### src/rtl/mul_share_ctrl_if.sv
// Request/response bundle between the calculator front-end requesters and mul_share_ctrl.
// The slave modport is the controller side; master is the requester/consumer side.
interface mul_share_ctrl_if #(
  parameter int NUM_REQ = 4,
  parameter int ID_W    = 2
);
  logic [NUM_REQ-1:0]   req_valid;
  logic [NUM_REQ-1:0]   req_ready;
  logic [3*NUM_REQ-1:0] req_a;
  logic [3*NUM_REQ-1:0] req_b;
  logic                 rsp_valid;
  logic                 rsp_ready;
  logic [ID_W-1:0]      rsp_id;
  logic [4:0]           rsp_product;
  logic                 rsp_zero;

  modport slave (
    input  req_valid, req_a, req_b, rsp_ready,
    output req_ready, rsp_valid, rsp_id, rsp_product, rsp_zero
  );

  modport master (
    output req_valid, req_a, req_b, rsp_ready,
    input  req_ready, rsp_valid, rsp_id, rsp_product, rsp_zero
  );
endinterface

### src/rtl/mul_share_ctrl.sv
// Time-shares one sign-magnitude 3x3 multiplier between NUM_REQ requesters.
// Define MUL_SHARE_RR_EN for round-robin arbitration; otherwise lowest index wins.
//
// state | meaning
// IDLE  | waiting for a request; grant issued combinationally
// OPER  | operands registered on mul_a/mul_b, multiplier settling
// RESP  | product captured, holding rsp_* until rsp_ready
module mul_share_ctrl #(
  parameter int NUM_REQ = 4,
  parameter int ID_W    = 2
) (
  input  logic                 clk,
  input  logic                 rst,
  mul_share_ctrl_if.slave      bus,
  output logic [2:0]           mul_a,
  output logic [2:0]           mul_b,
  input  logic [4:0]           mul_product,
  input  logic                 mul_zero,
  output logic                 busy
);

  typedef enum logic [1:0] {IDLE, OPER, RESP} state_t;

  state_t             state_q, state_d;
  logic [2:0]         mul_a_q, mul_a_d;
  logic [2:0]         mul_b_q, mul_b_d;
  logic [ID_W-1:0]    rsp_id_q, rsp_id_d;
  logic [4:0]         rsp_product_q, rsp_product_d;
  logic               rsp_zero_q, rsp_zero_d;
  logic               rsp_valid_q, rsp_valid_d;

  logic [NUM_REQ-1:0] rot_valid;
  logic               gnt_found;
  logic [ID_W-1:0]    gnt_idx;
  logic               grant_en;
  logic [NUM_REQ-1:0] grant_vec;
  logic [2:0]         sel_a, sel_b;
  int                 scan;

`ifdef MUL_SHARE_RR_EN
  logic [ID_W-1:0]      ptr_q, ptr_d;
  logic [2*NUM_REQ-1:0] dbl_valid;
`endif

  // Rotate the request vector so that bit 0 is the requester at ptr; the first
  // set bit then maps back to (ptr + k) mod NUM_REQ.
  always_comb begin
    gnt_found = 1'b0;
    gnt_idx   = '0;
    scan      = 0;
`ifdef MUL_SHARE_RR_EN
    dbl_valid = {bus.req_valid, bus.req_valid} >> ptr_q;
    rot_valid = dbl_valid[NUM_REQ-1:0];
`else
    rot_valid = bus.req_valid;
`endif
    for (int k = 0; k < NUM_REQ; k++) begin
      if (!gnt_found && rot_valid[k]) begin
        gnt_found = 1'b1;
`ifdef MUL_SHARE_RR_EN
        scan = int'(ptr_q) + k;
        if (scan >= NUM_REQ) scan = scan - NUM_REQ;
`else
        scan = k;
`endif
        gnt_idx = ID_W'(scan);
      end
    end
  end

  assign grant_en = (state_q == IDLE) && gnt_found && !rst;

  always_comb begin
    grant_vec = '0;
    sel_a     = '0;
    sel_b     = '0;
    for (int k = 0; k < NUM_REQ; k++) begin
      if (int'(gnt_idx) == k) begin
        grant_vec[k] = grant_en;
        sel_a        = bus.req_a[3*k +: 3];
        sel_b        = bus.req_b[3*k +: 3];
      end
    end
  end

  always_comb begin
    state_d       = state_q;
    mul_a_d       = mul_a_q;
    mul_b_d       = mul_b_q;
    rsp_id_d      = rsp_id_q;
    rsp_product_d = rsp_product_q;
    rsp_zero_d    = rsp_zero_q;
    rsp_valid_d   = rsp_valid_q;
`ifdef MUL_SHARE_RR_EN
    ptr_d         = ptr_q;
`endif
    case (state_q)
      IDLE: begin
        if (gnt_found) begin
          mul_a_d  = sel_a;
          mul_b_d  = sel_b;
          rsp_id_d = gnt_idx;
          state_d  = OPER;
`ifdef MUL_SHARE_RR_EN
          ptr_d    = (gnt_idx == ID_W'(NUM_REQ-1)) ? '0 : gnt_idx + ID_W'(1);
`endif
        end
      end
      OPER: begin
        rsp_product_d = mul_product;
        rsp_zero_d    = mul_zero;
        rsp_valid_d   = 1'b1;
        state_d       = RESP;
      end
      RESP: begin
        if (bus.rsp_ready) begin
          rsp_valid_d = 1'b0;
          state_d     = IDLE;
        end
      end
      default: state_d = IDLE;
    endcase
  end

  always_ff @(posedge clk) begin
    if (rst) begin
      state_q       <= IDLE;
      mul_a_q       <= '0;
      mul_b_q       <= '0;
      rsp_id_q      <= '0;
      rsp_product_q <= '0;
      rsp_zero_q    <= 1'b0;
      rsp_valid_q   <= 1'b0;
`ifdef MUL_SHARE_RR_EN
      ptr_q         <= '0;
`endif
    end else begin
      state_q       <= state_d;
      mul_a_q       <= mul_a_d;
      mul_b_q       <= mul_b_d;
      rsp_id_q      <= rsp_id_d;
      rsp_product_q <= rsp_product_d;
      rsp_zero_q    <= rsp_zero_d;
      rsp_valid_q   <= rsp_valid_d;
`ifdef MUL_SHARE_RR_EN
      ptr_q         <= ptr_d;
`endif
    end
  end

  assign bus.req_ready   = grant_vec;
  assign bus.rsp_valid   = rsp_valid_q;
  assign bus.rsp_id      = rsp_id_q;
  assign bus.rsp_product = rsp_product_q;
  assign bus.rsp_zero    = rsp_zero_q;
  assign mul_a           = mul_a_q;
  assign mul_b           = mul_b_q;
  assign busy            = (state_q != IDLE) && !rst;

endmodule

### src/flat_wrapper.sv
// flat-port wrapper written by rule: the top's interface ports become plain ports
module mul_share_ctrl_flat 
#(
  parameter int NUM_REQ = 4,
  parameter int ID_W    = 2
)
  (clk, rst, mul_a, mul_b, mul_product, mul_zero, busy, bus_req_valid, bus_req_a, bus_req_b, bus_rsp_ready, bus_req_ready, bus_rsp_valid, bus_rsp_id, bus_rsp_product, bus_rsp_zero);
  mul_share_ctrl_if #(.NUM_REQ(NUM_REQ), .ID_W(ID_W)) bus_i ();
  input  logic clk;
  input  logic rst;
  output logic [2:0] mul_a;
  output logic [2:0] mul_b;
  input  logic [4:0] mul_product;
  input  logic mul_zero;
  output logic busy;
  input wire logic [$bits(bus_i.req_valid)-1:0] bus_req_valid;
  input wire logic [$bits(bus_i.req_a)-1:0] bus_req_a;
  input wire logic [$bits(bus_i.req_b)-1:0] bus_req_b;
  input wire logic [$bits(bus_i.rsp_ready)-1:0] bus_rsp_ready;
  output wire logic [$bits(bus_i.req_ready)-1:0] bus_req_ready;
  output wire logic [$bits(bus_i.rsp_valid)-1:0] bus_rsp_valid;
  output wire logic [$bits(bus_i.rsp_id)-1:0] bus_rsp_id;
  output wire logic [$bits(bus_i.rsp_product)-1:0] bus_rsp_product;
  output wire logic [$bits(bus_i.rsp_zero)-1:0] bus_rsp_zero;
  assign bus_i.req_valid = bus_req_valid;
  assign bus_i.req_a = bus_req_a;
  assign bus_i.req_b = bus_req_b;
  assign bus_i.rsp_ready = bus_rsp_ready;
  assign bus_req_ready = bus_i.req_ready;
  assign bus_rsp_valid = bus_i.rsp_valid;
  assign bus_rsp_id = bus_i.rsp_id;
  assign bus_rsp_product = bus_i.rsp_product;
  assign bus_rsp_zero = bus_i.rsp_zero;
  mul_share_ctrl #(.NUM_REQ(NUM_REQ), .ID_W(ID_W)) u_core (.clk(clk), .rst(rst), .bus(bus_i), .mul_a(mul_a), .mul_b(mul_b), .mul_product(mul_product), .mul_zero(mul_zero), .busy(busy));
endmodule
### config.mk
export PLATFORM = asap7
export DESIGN_NAME = mul_share_ctrl_flat
export DESIGN_NICKNAME = d
export VERILOG_FILES = /design/src/rtl/mul_share_ctrl_if.sv /design/src/rtl/mul_share_ctrl.sv /design/src/flat_wrapper.sv
export SDC_FILE = /design/constraint.sdc
export NUM_CORES = 1
export LEC_CHECK = 0
export BUFFER_PORTS_ARGS = -buffer_cell BUFx3_ASAP7_75t_R
export CELL_PAD_IN_SITES_DETAIL_PLACEMENT = 0
export CELL_PAD_IN_SITES_GLOBAL_PLACEMENT = 1
export CORE_ASPECT_RATIO = 1.1
export CORE_MARGIN = 1
export CORE_UTILIZATION = 35
export CORNER = WC
export DETAILED_ROUTE_END_ITERATION = 12
export GPL_ROUTABILITY_DRIVEN = 0
export MAX_ROUTING_LAYER = M5
export PLACE_DENSITY_LB_ADDON = 0.12
export SLEW_MARGIN = 20
export SYNTH_ARGS = -nofsm -noshare
export SYNTH_HDL_FRONTEND = slang
export SYNTH_SLANG_ARGS = --single-unit
export TNS_END_PERCENT = 1
### constraint.sdc
# times in ps, capacitances in fF
create_clock -name clk -period 336 [get_ports clk]
set_input_delay 33.6 -clock clk [delete_from_list [all_inputs] [get_ports clk]]
set_output_delay 33.6 -clock clk [all_outputs]
set_load 1 [all_outputs]
* After elaboration in Yosys (flattened, before gate mapping)
Index checks and enable logic that the tools add are counted.
Word-level totals: register bits after elaboration 17, bits of input ports 37, output and inout bits 20, word-level logic and storage cells 55
Operators by class: equal/unequal tests 7, mux-type cells 24, reductions and logical operators 17
Operator list (count):
- $mux 3 | 8
- $mux 1 | 10
- $mux 2 | 4
- $eq 2x2->1 const B | 3
- $logic_and 1x1->1 | 6
- $pmux 2 s3 | 1
- $reduce_and 2->1 | 3
- $eq 2x1->1 const B | 2
- $logic_not 1->1 | 4
- $logic_not 2->1 | 2
- $reduce_bool 2->1 | 2
- $ne 2x1->1 const B | 1
- $ne 2x2->1 const B | 1
- $pmux 1 s2 | 1

* Longest topological paths before layout
Gate-level depths: netlist of run 1.
depth in word-level cells 15, gate-level depth with buffers 7, depth with buffers taken out 4

* Worst setup path before layout of run 1
Ideal clock, no wire load.
kind flip-flop to flip-flop, from reg u_core.state_q[0], to reg u_core.mul_b_q[0], in the netlist u_core.mul_b[0], library setup time 27.3 ps, arrival time 290.2 ps, data required time 308.7 ps, slack 18.5 ps, cell stages (with the launch flop) 7, buffers on the path 2, period minus slack after synthesis 317.5 ps, cell sequence DFFHQNx1 NAND2x1 AO21x2 BUFx6f NAND2x1 OA211x2 BUFx3
On the way: longest elaborated chain between the ends 2
RTL lines:
- start: declaration | RTL line mul_share_ctrl.sv:24 | state_t state_q, state_d;
- start signal: assignment | RTL line mul_share_ctrl.sv:138 | state_q <= state_d;
- $logic_not 2->1 | RTL line mul_share_ctrl.sv:97 | case (state_q)
- $reduce_and 2->1 (no line)
- end signal: assignment | RTL line mul_share_ctrl.sv:140 | mul_b_q <= mul_b_d;
- end: declaration | RTL line mul_share_ctrl.sv:26 | logic [2:0] mul_b_q, mul_b_d;
Every way passes these cells. A chain may end at the register's enable or synchronous reset.

* Worst setup path after layout of run 1
from reg u_core.state_q[1], to out bus_req_ready[1]
On the way: longest elaborated chain between the ends 4
RTL lines:
- $logic_not 2->1 | RTL line mul_share_ctrl.sv:71 | assign grant_en = (state_q == IDLE) && gnt_found && !rst;
- $logic_and 1x1->1 (2 in a row) | RTL line mul_share_ctrl.sv:71
- $mux 1 | RTL line mul_share_ctrl.sv:78 | if (int'(gnt_idx) == k) begin
- end: declaration | RTL line flat_wrapper.sv:20 | output wire logic [$bits(bus_i.req_ready)-1:0] bus_req_ready;
Every way passes these cells.

==> results.tsv, run 1 <==
stage	metric	value	unit
run_status	outcome	finished, violations left	
run_status	failed_checks	setup timing	
cells_and_area	final_core_utilization	51.4	%
sta	min_period_over_period	105	%
hold_path	worstHoldPathType	in -> reg	
clocking	cts_max_level	1	
logic_synthesis	synth-adder-area-share	0	%
clocking	clk_root_buffer_cell	BUFx2_ASAP7_75t_R	
sta	tightest_slew	86.9	ps
sta	layout_min_cycle_time	352	ps
grt	grt_usage	7.86	%
floorplanning	fp.dieW	8.40	µm
sta	timing.final.setup_violations	3	
floorplanning	die_footprint	75.8	µm²
critical_path	cp.required	302	ps
logic_synthesis	syn-cell-area	15.7	µm²
cells_and_area	nets	229	
clocking	worstSkewPairLatency	67	ps
placed_design	dp.final_hpwl	290	µm
logic_synthesis	postSynth.topFlopCell	DFFHQNx1_ASAP7_75t_R	
clocking	tritoncts	built	
grt	grt_overflow	0	
sta	max_clock_freq	2840	MHz
drt	detail_route.drc_violations	0	
logic_synthesis	yosysSeqAreaShare	31.5	%
cells_and_area	drive_above_1_share	56.0	%
clocking	worst_setup_hold_path_clk_slew	51	ps
run	maxCapViolCount	0	
drt	routed-via-count	1299	
grt	grt_start_max_net_pins	12	
drt	drt_first_iter_violations	19	
power	total_leakage_power	276	nW
logic_synthesis	synth_top_cells_by_area	DFFHQNx1_ASAP7_75t_R, OA211x2_ASAP7_75t_R, AND2x2_ASAP7_75t_R	
critical_path	setup.worst_path.start_class	flip-flop	
logic_synthesis	synth_largest_area_cell	DFFHQNx1_ASAP7_75t_R	
drt	ant_nets	0	
drt	wire_per_inst	1.46	µm
cells_and_area	area_growth_syn_to_layout	39.3	%
logic_synthesis	synth_largest_type_area_fraction	31.5	%
clocking	clock_path_buffers	2	
floorplanning	row_count	25	
drt	via_per_inst	5.39	
power	finalPower	0.000142	W
logic_synthesis	synth_cells	135	
power	p_per_area	6480	mW/mm²
drt	firstDrtPassIters	4	
drt	totalWireLength	352	µm
logic_synthesis	yosys.cell_types.count	24	
logic_synthesis	area_fraction_in_and_or_nand_and_nor_cells_after_synthesis	20.9	%
logic_synthesis	synth_comb_area_leader	compound AO/OA/AOI/OAI gates	
cells_and_area	num_antenna_cells	0	
sta	clock-skew-final	8.10	ps
sta	hold_violations	0	
logic_synthesis	synth-compound-area-share	30.0	%
critical_path	setup.worst_path.class	reg -> out	
logic_synthesis	synth_nets	172	
power	vdd_drop_max	1.81	mV
floorplanning	die_height	9.04	µm
sta	hold_slack	6.31	ps
logic_synthesis	ys.warnings.count	1	
floorplanning	core-area	42.6	µm²
floorplanning	design.portCount	57	
logic_synthesis	yosys_register_bits	17	
grt	grt_first_pass_wirelength	580	µm
placed_design	port-buffer-count	56	
logic_synthesis	synth_xor_area_share	0	%
critical_path	wp_data_arrival	318	ps
grt	grt_pass1_vias	1368	
clocking	cts_sinks	17	
logic_synthesis	syn-mean-instance-area	0.117	µm²
logic_synthesis	postSynth.asyncResetShare	0	%
floorplanning	start_util	36.9	%
clocking	cts_made_buffers	3	
sta	setup_slack	-16.1	ps
sta	rsz_0062_raised_after_global_routing	true	
sta	report.final.slew_viol_count	0	
critical_path	endpoint_kind	output pin	
sta	relSlewSlack	72.9	%
critical_path	worst-path-max-fanout	3	
-- power by group --
part	internal, W	leakage, nW	switching, W	total, W
clock network	0.0000169	7.07	0.0000150	0.0000320
registers	0.0000551	47.4	0.00000277	0.0000580
logic	0.0000312	221	0.0000207	0.0000521
-- final cells by class --
class                   instances  area (µm²)
flip-flops and latches         17        4.96
fillers                       250        20.7
well taps                      50        1.46
inverters                      24        1.08
repair buffers                 70        5.99
clock buffers                   4       0.423
multi-input cells              76        8.02
-- cell usage after synthesis (2+ instances only) --
library cell / count
BUFx2_ASAP7_75t_R: 8
AO21x1_ASAP7_75t_R: 13
OR4x1_ASAP7_75t_R: 2
BUFx3_ASAP7_75t_R: 6
OR3x1_ASAP7_75t_R: 2
BUFx6f_ASAP7_75t_R: 4
AOI21x1_ASAP7_75t_R: 2
AO221x1_ASAP7_75t_R: 6
AND3x1_ASAP7_75t_R: 2
AND2x2_ASAP7_75t_R: 13
AND4x1_ASAP7_75t_R: 6
OA211x2_ASAP7_75t_R: 13
DFFHQNx1_ASAP7_75t_R: 17
OA21x2_ASAP7_75t_R: 2
NOR2x2_ASAP7_75t_R: 2
INVx1_ASAP7_75t_R: 23
NAND2x1_ASAP7_75t_R: 7
-- logic make-up after synthesis --
family                 count (synthesis)
AND/OR/NAND/NOR                       35
AO/OA/AOI/OAI                         41
flip-flops                            17
buffers and inverters                 42
-- layer usage --
metal | part of all wire [%] | GRT usage [%] | vias up | wire length (µm)
M1 | - | - | 565 | -
M2 | 40 | 13.3 | 625 | 140
M3 | 41 | 10.2 | 77 | 145
M4 | 9.1 | 2.92 | 32 | 32
M5 | 9.4 | 3.51 | 0 | 33
M6 | 0 | - | 0 | 0
M7 | 0 | - | - | 0
-- flip-flops by register name, summed over array words and instances, names as in the netlist --
signal	cells
u_core.bus.rsp_id	2
u_core.bus.rsp_zero	1
u_core.state_q	2
u_core.bus.rsp_valid	1
u_core.mul_a	3
u_core.bus.rsp_product	5
u_core.mul_b	3
-- worst max-delay path, stage by stage (launching register included) --
cell	delay, ps
DFFHQNx1_ASAP7_75t_R	94
NAND2x1_ASAP7_75t_R	28
AOI21x1_ASAP7_75t_R	26
AND2x2_ASAP7_75t_R	38
AND3x1_ASAP7_75t_R	38
BUFx3_ASAP7_75t_R	27
-- cells in the final DEF (no fill, tap or decap) --
master,Yosys,layout
AND2x2_ASAP7_75t_R,13,13
AND3x1_ASAP7_75t_R,2,2
AND4x1_ASAP7_75t_R,6,6
AO211x2_ASAP7_75t_R,1,1
AO21x1_ASAP7_75t_R,13,13
AO21x2_ASAP7_75t_R,1,1
AO221x1_ASAP7_75t_R,6,6
AO22x1_ASAP7_75t_R,1,1
AO32x1_ASAP7_75t_R,1,1
AOI211x1_ASAP7_75t_R,1,1
AOI21x1_ASAP7_75t_R,2,2
BUFx10_ASAP7_75t_R,0,1
BUFx2_ASAP7_75t_R,8,16
BUFx3_ASAP7_75t_R,6,56
BUFx6f_ASAP7_75t_R,4,1
DFFHQNx1_ASAP7_75t_R,17,17
INVx1_ASAP7_75t_R,23,23
INVx3_ASAP7_75t_R,1,1
NAND2x1_ASAP7_75t_R,7,7
NOR2x1_ASAP7_75t_R,1,1
NOR2x2_ASAP7_75t_R,2,2
OA211x2_ASAP7_75t_R,13,13
OA21x2_ASAP7_75t_R,2,2
OR3x1_ASAP7_75t_R,2,2
OR4x1_ASAP7_75t_R,2,2
-- worst paths after layout --
| check | cells past startpoint | slack (ps) | end | from |
|---|---|---|---|---|
| min reg2reg | 1 | 87 | u_core.bus.rsp_id[0]$_SDFFE_PP0P_ | u_core.bus.rsp_id[0]$_SDFFE_PP0P_ |
| min | 2 | 6 | u_core.bus.rsp_product[2]$_SDFFE_PP0P_ | mul_product[2] |
| max reg2reg | 6 | 10 | u_core.mul_a[1]$_SDFFE_PP0P_ | u_core.state_q[1]$_SDFFE_PP0P_ |
| max | 5 | -16 | bus_req_ready[1] | u_core.state_q[1]$_SDFFE_PP0P_ |
-- repair_timing --
item	CTS	global route
setup buffers	4	2
endpoints found under the hold margin	4	1
endpoints found under the setup margin	4	5
hold buffers	4	1
pin swaps	2	1
gates resized for setup	0	0
-- metrics by stage --
stage | area (µm²) | TNS [ps] | instances | setup WS, ps
after floorplan | 15.7 | 0 | 135 | 18.5
after global placement | 20.7 | 0 | 226 | 35.3
after detailed placement | 20.7 | 0 | 226 | 30.7
after CTS | 21.7 | -52.9 | 238 | -18.4
after global routing | 21.9 | -105 | 241 | -30.2
final | 21.9 | -44.7 | 241 | -16.1
(Power assumes the default switching activity.)
==> inputs of run 2 (changes only) <==
--- a/config.mk
+++ b/config.mk
@@ -9,9 +9,10 @@
 export CELL_PAD_IN_SITES_DETAIL_PLACEMENT = 0
 export CELL_PAD_IN_SITES_GLOBAL_PLACEMENT = 1
 export CORE_ASPECT_RATIO = 1.1
-export CORE_MARGIN = 1
+export CORE_MARGIN = 1.2
 export CORE_UTILIZATION = 35
 export CORNER = WC
+export CTS_BUF_LIST = BUFx16f_ASAP7_75t_R
 export DETAILED_ROUTE_END_ITERATION = 12
 export GPL_ROUTABILITY_DRIVEN = 0
 export MAX_ROUTING_LAYER = M5
==> run 2 against run 1 <==
Against the previous run: the flow now finishes without violations; maximum frequency up 7.5%; global-route usage fell by 0.89 points; sequential share of layout area fell by 0.30 points; sequential power rose by 2%; clock-buffer cell count down 1; clock power increased by 110%; cell count fell by 1.7%; clock skew shrank 6.6 ps; total power grew 25%; critical path depth unchanged; cell area grew 1.3%; critical path type unchanged; critical endpoint is now bus_req_ready[3]; largest power group is now the clock network.
==> results.tsv, run 2 (synthesis gave the netlist of run 1 again) <==
stage	metric	value	unit
run_status	outcome	finished, final reports clean	
drt	wire_per_inst	1.54	µm
clocking	clk_root_buffer_cell	BUFx16f_ASAP7_75t_R	
cells_and_area	stdcell_area	22.2	µm²
drt	totalWireLength	364	µm
power	power.share.switching	23.4	%
power	total_leakage_power	286	nW
power	finalPower	0.000177	W
drt	via_per_inst	5.56	
critical_path	wp_data_arrival	294	ps
sta	setup_slack	8.45	ps
floorplanning	die_height	9.44	µm
grt	grt_overflow	0	
power	vdd_drop_max	2.28	mV
critical_path	setup.worst_path.class	reg -> out	
grt	grt_start_max_net_pins	12	
critical_path	path_delay_family	flip-flops	
placed_design	dp.final_hpwl	308	µm
floorplanning	core-area	42.6	µm²
cells_and_area	nets	225	
floorplanning	fp.dieW	8.80	µm
sta	timing.final.setup_violations	0	
placed_design	detailed_place.area	20.8	µm²
critical_path	ff_to_ff_path_depth	6	
clocking	cts_made_buffers	3	
run	maxCapViolCount	0	
drt	firstDrtPassIters	3	
critical_path	setup.reg_to_reg.worst_slack	25	ps
sta	relSlewSlack	72.6	%
clocking	tritoncts	built	
hold_path	worstHoldPathType	in -> reg	
floorplanning	start_util	36.9	%
power	power.share.clock	37.6	%
cells_and_area	num_antenna_cells	0	
placed_design	detailedPlace.worstSlack	49.4	ps
floorplanning	row_count	25	
placed_design	port-buffer-count	56	
sta	tightest_slew	87.7	ps
clocking	postCtsHoldBufs	0	
cells_and_area	area_growth_syn_to_layout	41.1	%
cells_and_area	drive_above_1_share	54.5	%
clocking	cts_max_level	1	
critical_path	cp_slowest_cell	DFFHQNx1_ASAP7_75t_R	
sta	min_period_over_period	97.5	%
clocking	clock_path_buffers	2	
power	share_comb_of_total_power	29.1	%
critical_path	biggest_cell_delay_along_the_critical_path	82	ps
cells_and_area	final_common_cell	BUFx3_ASAP7_75t_R	
power	power_report.internal_total	0.000136	W
critical_path	worst-path-max-fanout	3	
sta	layout_min_cycle_time	328	ps
hold_path	worstHoldEndpoint	u_core.state_q[1]$_SDFFE_PP0P_	
clocking	cts_sinks	17	
hold_path	worstHoldPathCells	2	
drt	ant_nets	0	
grt	grt_first_pass_wirelength	571	µm
grt	grt_pass1_vias	1362	
cells_and_area	layout_common_cells	BUFx3_ASAP7_75t_R, INVx1_ASAP7_75t_R, DFFHQNx1_ASAP7_75t_R	
drt	detail_route.drc_violations	0	
critical_path	worstPathBufferInverterCount	2	
critical_path	timing.rr.start	u_core.state_q[0]$_SDFFE_PP0P_	
sta	max_clock_freq	3050	MHz
sta	hold_violations	0	
critical_path	path_cells	NAND2x1, AO21x2, OR3x1, INVx1, BUFx3	
clocking	worstSkewPairLatency	49	ps
cells_and_area	largest_reg_flops	5	
grt	grt_usage	6.97	%
critical_path	setup.worst_path.start_class	flip-flop	
sta	report.final.slew_viol_count	0	
floorplanning	die_footprint	83.0	µm²
power	psw	0.0000415	W
sta	clock-skew-final	1.49	ps
drt	drt_first_iter_violations	51	
critical_path	worst_r2r_endpoint	u_core.bus.rsp_product[0]$_SDFFE_PP0P_	
critical_path	cp.required	302	ps
critical_path	endpoint_kind	output pin	
power	p_per_area	7980	mW/mm²
clocking	worst_setup_hold_path_clk_slew	13	ps
floorplanning	design.portCount	57	
power	proportion_of_power_drawn_by_flip_flops_and_latches	33.3	%
drt	routed-via-count	1317	
hold_path	hold_path.startpoint	rst	
==> run 2: cell types whose count changed in the layout (fill, tap and decap cells not counted) <==
cell	previous run	this run
BUFx10_ASAP7_75t_R	1	0
INVx1_ASAP7_75t_R	23	24
BUFx16f_ASAP7_75t_R	0	3
BUFx2_ASAP7_75t_R	16	9
==> run 2: area by class of cell <==
cell class,instances,area (µm²)
Inverter,24,1.08
Multi-Input combinational cell,76,8.02
Fill cell,258,20.4
Clock buffer,3,0.962
Tap cell,50,1.46
Timing Repair Buffer,66,5.70
Sequential cell,17,4.96
Clock inverter,1,0.0437
==> run 2: worst max path at each step <==
stage	slack (ps)	cells past startpoint	to	start
floorplan	19	6	u_core.mul_b[0]$_SDFFE_PP0P_	u_core.state_q[0]$_SDFFE_PP0P_
global placement	49	5	bus_req_ready[2]	u_core.state_q[0]$_SDFFE_PP0P_
detailed placement	49	6	u_core.mul_b[1]$_SDFFE_PP0P_	bus_req_valid[1]
CTS	3	5	bus_req_ready[3]	u_core.state_q[1]$_SDFFE_PP0P_
global route	-1	5	bus_req_ready[3]	u_core.state_q[0]$_SDFFE_PP0P_
finish	8	5	bus_req_ready[3]	u_core.state_q[0]$_SDFFE_PP0P_
==> run 2: per-layer routing <==
| metal | wire length, µm | share of wire, % | track usage [%] | vias to the layer above |
|---|---|---|---|---|
| M7 | 0 | 0 | - | - |
| M6 | 0 | 0 | - | 0 |
| M5 | 41 | 11 | 3.84 | 0 |
| M4 | 35 | 9.6 | 2.76 | 36 |
| M3 | 152 | 42 | 9.44 | 83 |
| M2 | 135 | 37 | 10.5 | 641 |
| M1 | - | - | - | 557 |
==> run 2: what timing repair did <==
item	CTS	global route
endpoints found under the hold margin	0	0
setup buffers	2	3
gates cloned	0	0
endpoints found under the setup margin	2	3
pin swaps	1	2
gates resized for setup	0	0
==> run 2: power by group through the flow <==
stage | sequential [W] | combinational, W | clock [W]
4_1_cts | 0.0000591 | 0.0000509 | 0.0000672
5_1_grt | 0.0000594 | 0.0000548 | 0.0000692
3_5_place_dp | 0.0000600 | 0.0000498 | 0
6_report | 0.0000590 | 0.0000517 | 0.0000666
2_1_floorplan | 0.0000598 | 0.0000356 | 0
3_3_place_gp | 0.0000599 | 0.0000495 | 0
==> run 2: through the flow <==
| step | instances | hold slack (ps) | TNS (ps) | util [%] |
|---|---|---|---|---|
| after floorplan | 135 | 24.9 | 0 | - |
| after global placement | 228 | 60.0 | 0 | 48.9 |
| after detailed placement | 228 | 59.6 | 0 | 48.9 |
| final | 237 | 6.41 | 0 | 52.1 |
| after CTS | 234 | 5.55 | 0 | 51.6 |
| after global routing | 237 | 7.15 | -1.39 | 52.1 |
==> inputs of run 3 (changes only) <==
==> constraint.sdc (replaced) <==
# times in ps, capacitances in fF
create_clock -name clk -period 334 [get_ports clk]
set_input_delay 33.4 -clock clk [delete_from_list [all_inputs] [get_ports clk]]
set_output_delay 33.4 -clock clk [all_outputs]
set_load 1 [all_outputs]
==> run 3 against run 2 <==
Against the previous run: first-iteration DRC count down 29%; worst setup slack worse by 6.0 ps; clock power up 2%; clock-buffer cell count unchanged; cell area down 0.52%; total power up 0.39%; global-route usage down 0.13 points; register-to-register slack worse by 12 ps; critical path depth unchanged; sequential power about the same; highest routed layer unchanged.
==> results.tsv, run 3 (synthesis gave the netlist of run 1 again) <==
stage	metric	value	unit
critical_path	wp_data_arrival	298	ps
critical_path	timing.rr.start	u_core.state_q[0]$_SDFFE_PP0P_	
floorplanning	die_height	9.44	µm
clocking	postCtsHoldBufs	0	
clocking	cts_made_buffers	3	
cells_and_area	layout_common_cells	BUFx3_ASAP7_75t_R, INVx1_ASAP7_75t_R, DFFHQNx1_ASAP7_75t_R	
sta	tightest_slew	82.6	ps
critical_path	worst-path-max-fanout	4	
floorplanning	core-area	42.6	µm²
grt	grt_overflow	0	
floorplanning	fp.dieW	8.80	µm
critical_path	path_cells	NAND2x1, AOI21x1, AND2x2, AND3x1, BUFx3	
drt	ant_nets	0	
grt	use_m2	10.6	%
critical_path	setup.reg_to_reg.worst_slack	13	ps
grt	grt_pass1_vias	1335	
sta	max_clock_freq	3020	MHz
floorplanning	row_count	25	
critical_path	worst_setup_path_startpoint	u_core.state_q[1]$_SDFFE_PP0P_	
power	finalPower	0.000178	W
critical_path	setup.worst_path.class	reg -> out	
sta	rsz_0062_raised_after_global_routing	true	
hold_path	worstHoldPathType	in -> reg	
clocking	clk_root_buffer_cell	BUFx16f_ASAP7_75t_R	
power	vdd_drop_max	3.01	mV
sta	hold_violations	0	
sta	layout_min_cycle_time	332	ps
drt	detail_route.drc_violations	0	
critical_path	biggest_cell_delay_along_the_critical_path	82	ps
clocking	cts_max_level	1	
critical_path	cp.required	301	ps
clocking	tritoncts	built	
grt	top_usage_layer	M2	
power	total_leakage_power	284	nW
critical_path	worstSetupPathDepth	5	
floorplanning	start_util	36.9	%
grt	grt_util_m3	8.87	%
drt	via_per_inst	5.71	
sta	min_period_over_period	99.3	%
drt	totalWireLength	358	µm
critical_path	worst_r2r_endpoint	u_core.mul_a[1]$_SDFFE_PP0P_	
placed_design	dp.final_hpwl	302	µm
grt	gr-usage-m4	2.81	%
drt	routed-via-count	1347	
placed_design	port-buffer-count	56	
clocking	worstSkewPairLatency	50	ps
run_status	outcome	finished, final reports clean	
drt	firstDrtPassIters	2	
critical_path	path_delay_family	simple AND/OR/NAND/NOR gates	
grt	grt_start_max_net_pins	12	
clocking	clock_path_buffers	2	
critical_path	setup.worst_path.start_class	flip-flop	
clocking	cts_sinks	17	
floorplanning	design.portCount	57	
cells_and_area	area_growth_syn_to_layout	40.4	%
sta	timing.final.setup_violations	0	
critical_path	worstPathBufferInverterCount	1	
critical_path	ff_to_ff_path_depth	6	
critical_path	endpoint	bus_req_ready[1]	
floorplanning	die_footprint	83.0	µm²
critical_path	endpoint_kind	output pin	
drt	wire_per_inst	1.52	µm
power	p_per_area	8050	mW/mm²
run	maxCapViolCount	0	
cells_and_area	nets	224	
clocking	worst_setup_hold_path_clk_slew	14	ps
sta	hold_slack	6.55	ps
cells_and_area	num_antenna_cells	0	
cells_and_area	largest_reg_flops	5	
grt	grt_usage	6.84	%
cells_and_area	drive_above_1_share	54.8	%
grt	grt_first_pass_wirelength	566	µm
sta	relSlewSlack	74.2	%
cells_and_area	final_common_cell	BUFx3_ASAP7_75t_R	
drt	drt_first_iter_violations	36	
sta	report.final.slew_viol_count	0	
sta	clock-skew-final	2.13	ps
critical_path	cp_slowest_cell	DFFHQNx1_ASAP7_75t_R	
==> run 3: changes by cell type in the layout (fill, tap and decap cells not counted) <==
cell,previous run,this run
BUFx2_ASAP7_75t_R,9,8
BUFx3_ASAP7_75t_R,56,57
BUFx6f_ASAP7_75t_R,1,0
INVx1_ASAP7_75t_R,24,23
INVx2_ASAP7_75t_R,0,1
==> run 3: final cells by class <==
class                           instances  area (µm²)
Fill cell                             254        20.5
Tap cell                               50        1.46
Clock buffer                            3       0.962
Multi-Input combinational cell         76        8.02
Clock inverter                          1      0.0583
Inverter                               24        1.08
Sequential cell                        17        4.96
Timing Repair Buffer                   65        5.57
==> run 3: timing repair <==
item | in CTS | in global routing
pin swaps | 0 | 2
setup endpoints to repair | 2 | 3
resized for setup | 0 | 0
hold endpoints to repair | 0 | 0
setup buffers | 1 | 4
==> run 3: power breakdown <==
part	leakage (nW)	internal [W]	total (W)	switching, W
sequential	47.4	0.0000565	0.0000593	0.00000277
combinational	214	0.0000303	0.0000510	0.0000204
clock	21.9	0.0000491	0.0000678	0.0000187
total	284	0.000136	0.000178	0.0000419
==> run 3: worst min-delay path by stage <==
stage          start                             end  slack [ps]  cells after the start
4_1_cts          rst  u_core.state_q[1]$_SDFFE_PP0P_           6                      2
3_5_place_dp     rst  u_core.state_q[1]$_SDFFE_PP0P_          60                      2
5_1_grt          rst  u_core.state_q[1]$_SDFFE_PP0P_           7                      2
2_1_floorplan    rst  u_core.state_q[1]$_SDFFE_PP0P_          25                      1
6_report         rst  u_core.state_q[1]$_SDFFE_PP0P_           7                      2
3_3_place_gp     rst  u_core.state_q[1]$_SDFFE_PP0P_          63                      2
==> run 3: routing by layer <==
| metal | wire length [µm] | part of all wire (%) | vias to the layer above |
|---|---|---|---|
| M3 | 144 | 40 | 101 |
| M7 | 0 | 0 | - |
| M4 | 35 | 9.8 | 36 |
| M2 | 133 | 37 | 655 |
| M1 | - | - | 555 |
| M6 | 0 | 0 | 0 |
| M5 | 45 | 13 | 0 |
==> run 3: stage by stage <==
step	utilization [%]	area, µm²	std cells	TNS (ps)	setup slack, ps
4_1_cts	51.1	21.8	232	0	1.19
5_1_grt	51.8	22.1	236	-21.4	-7.47
6_report	51.8	22.1	236	0	2.41
2_1_floorplan	-	15.7	135	0	16.5
3_3_place_gp	48.6	20.7	227	0	38.6
3_5_place_dp	48.6	20.7	227	0	37.0
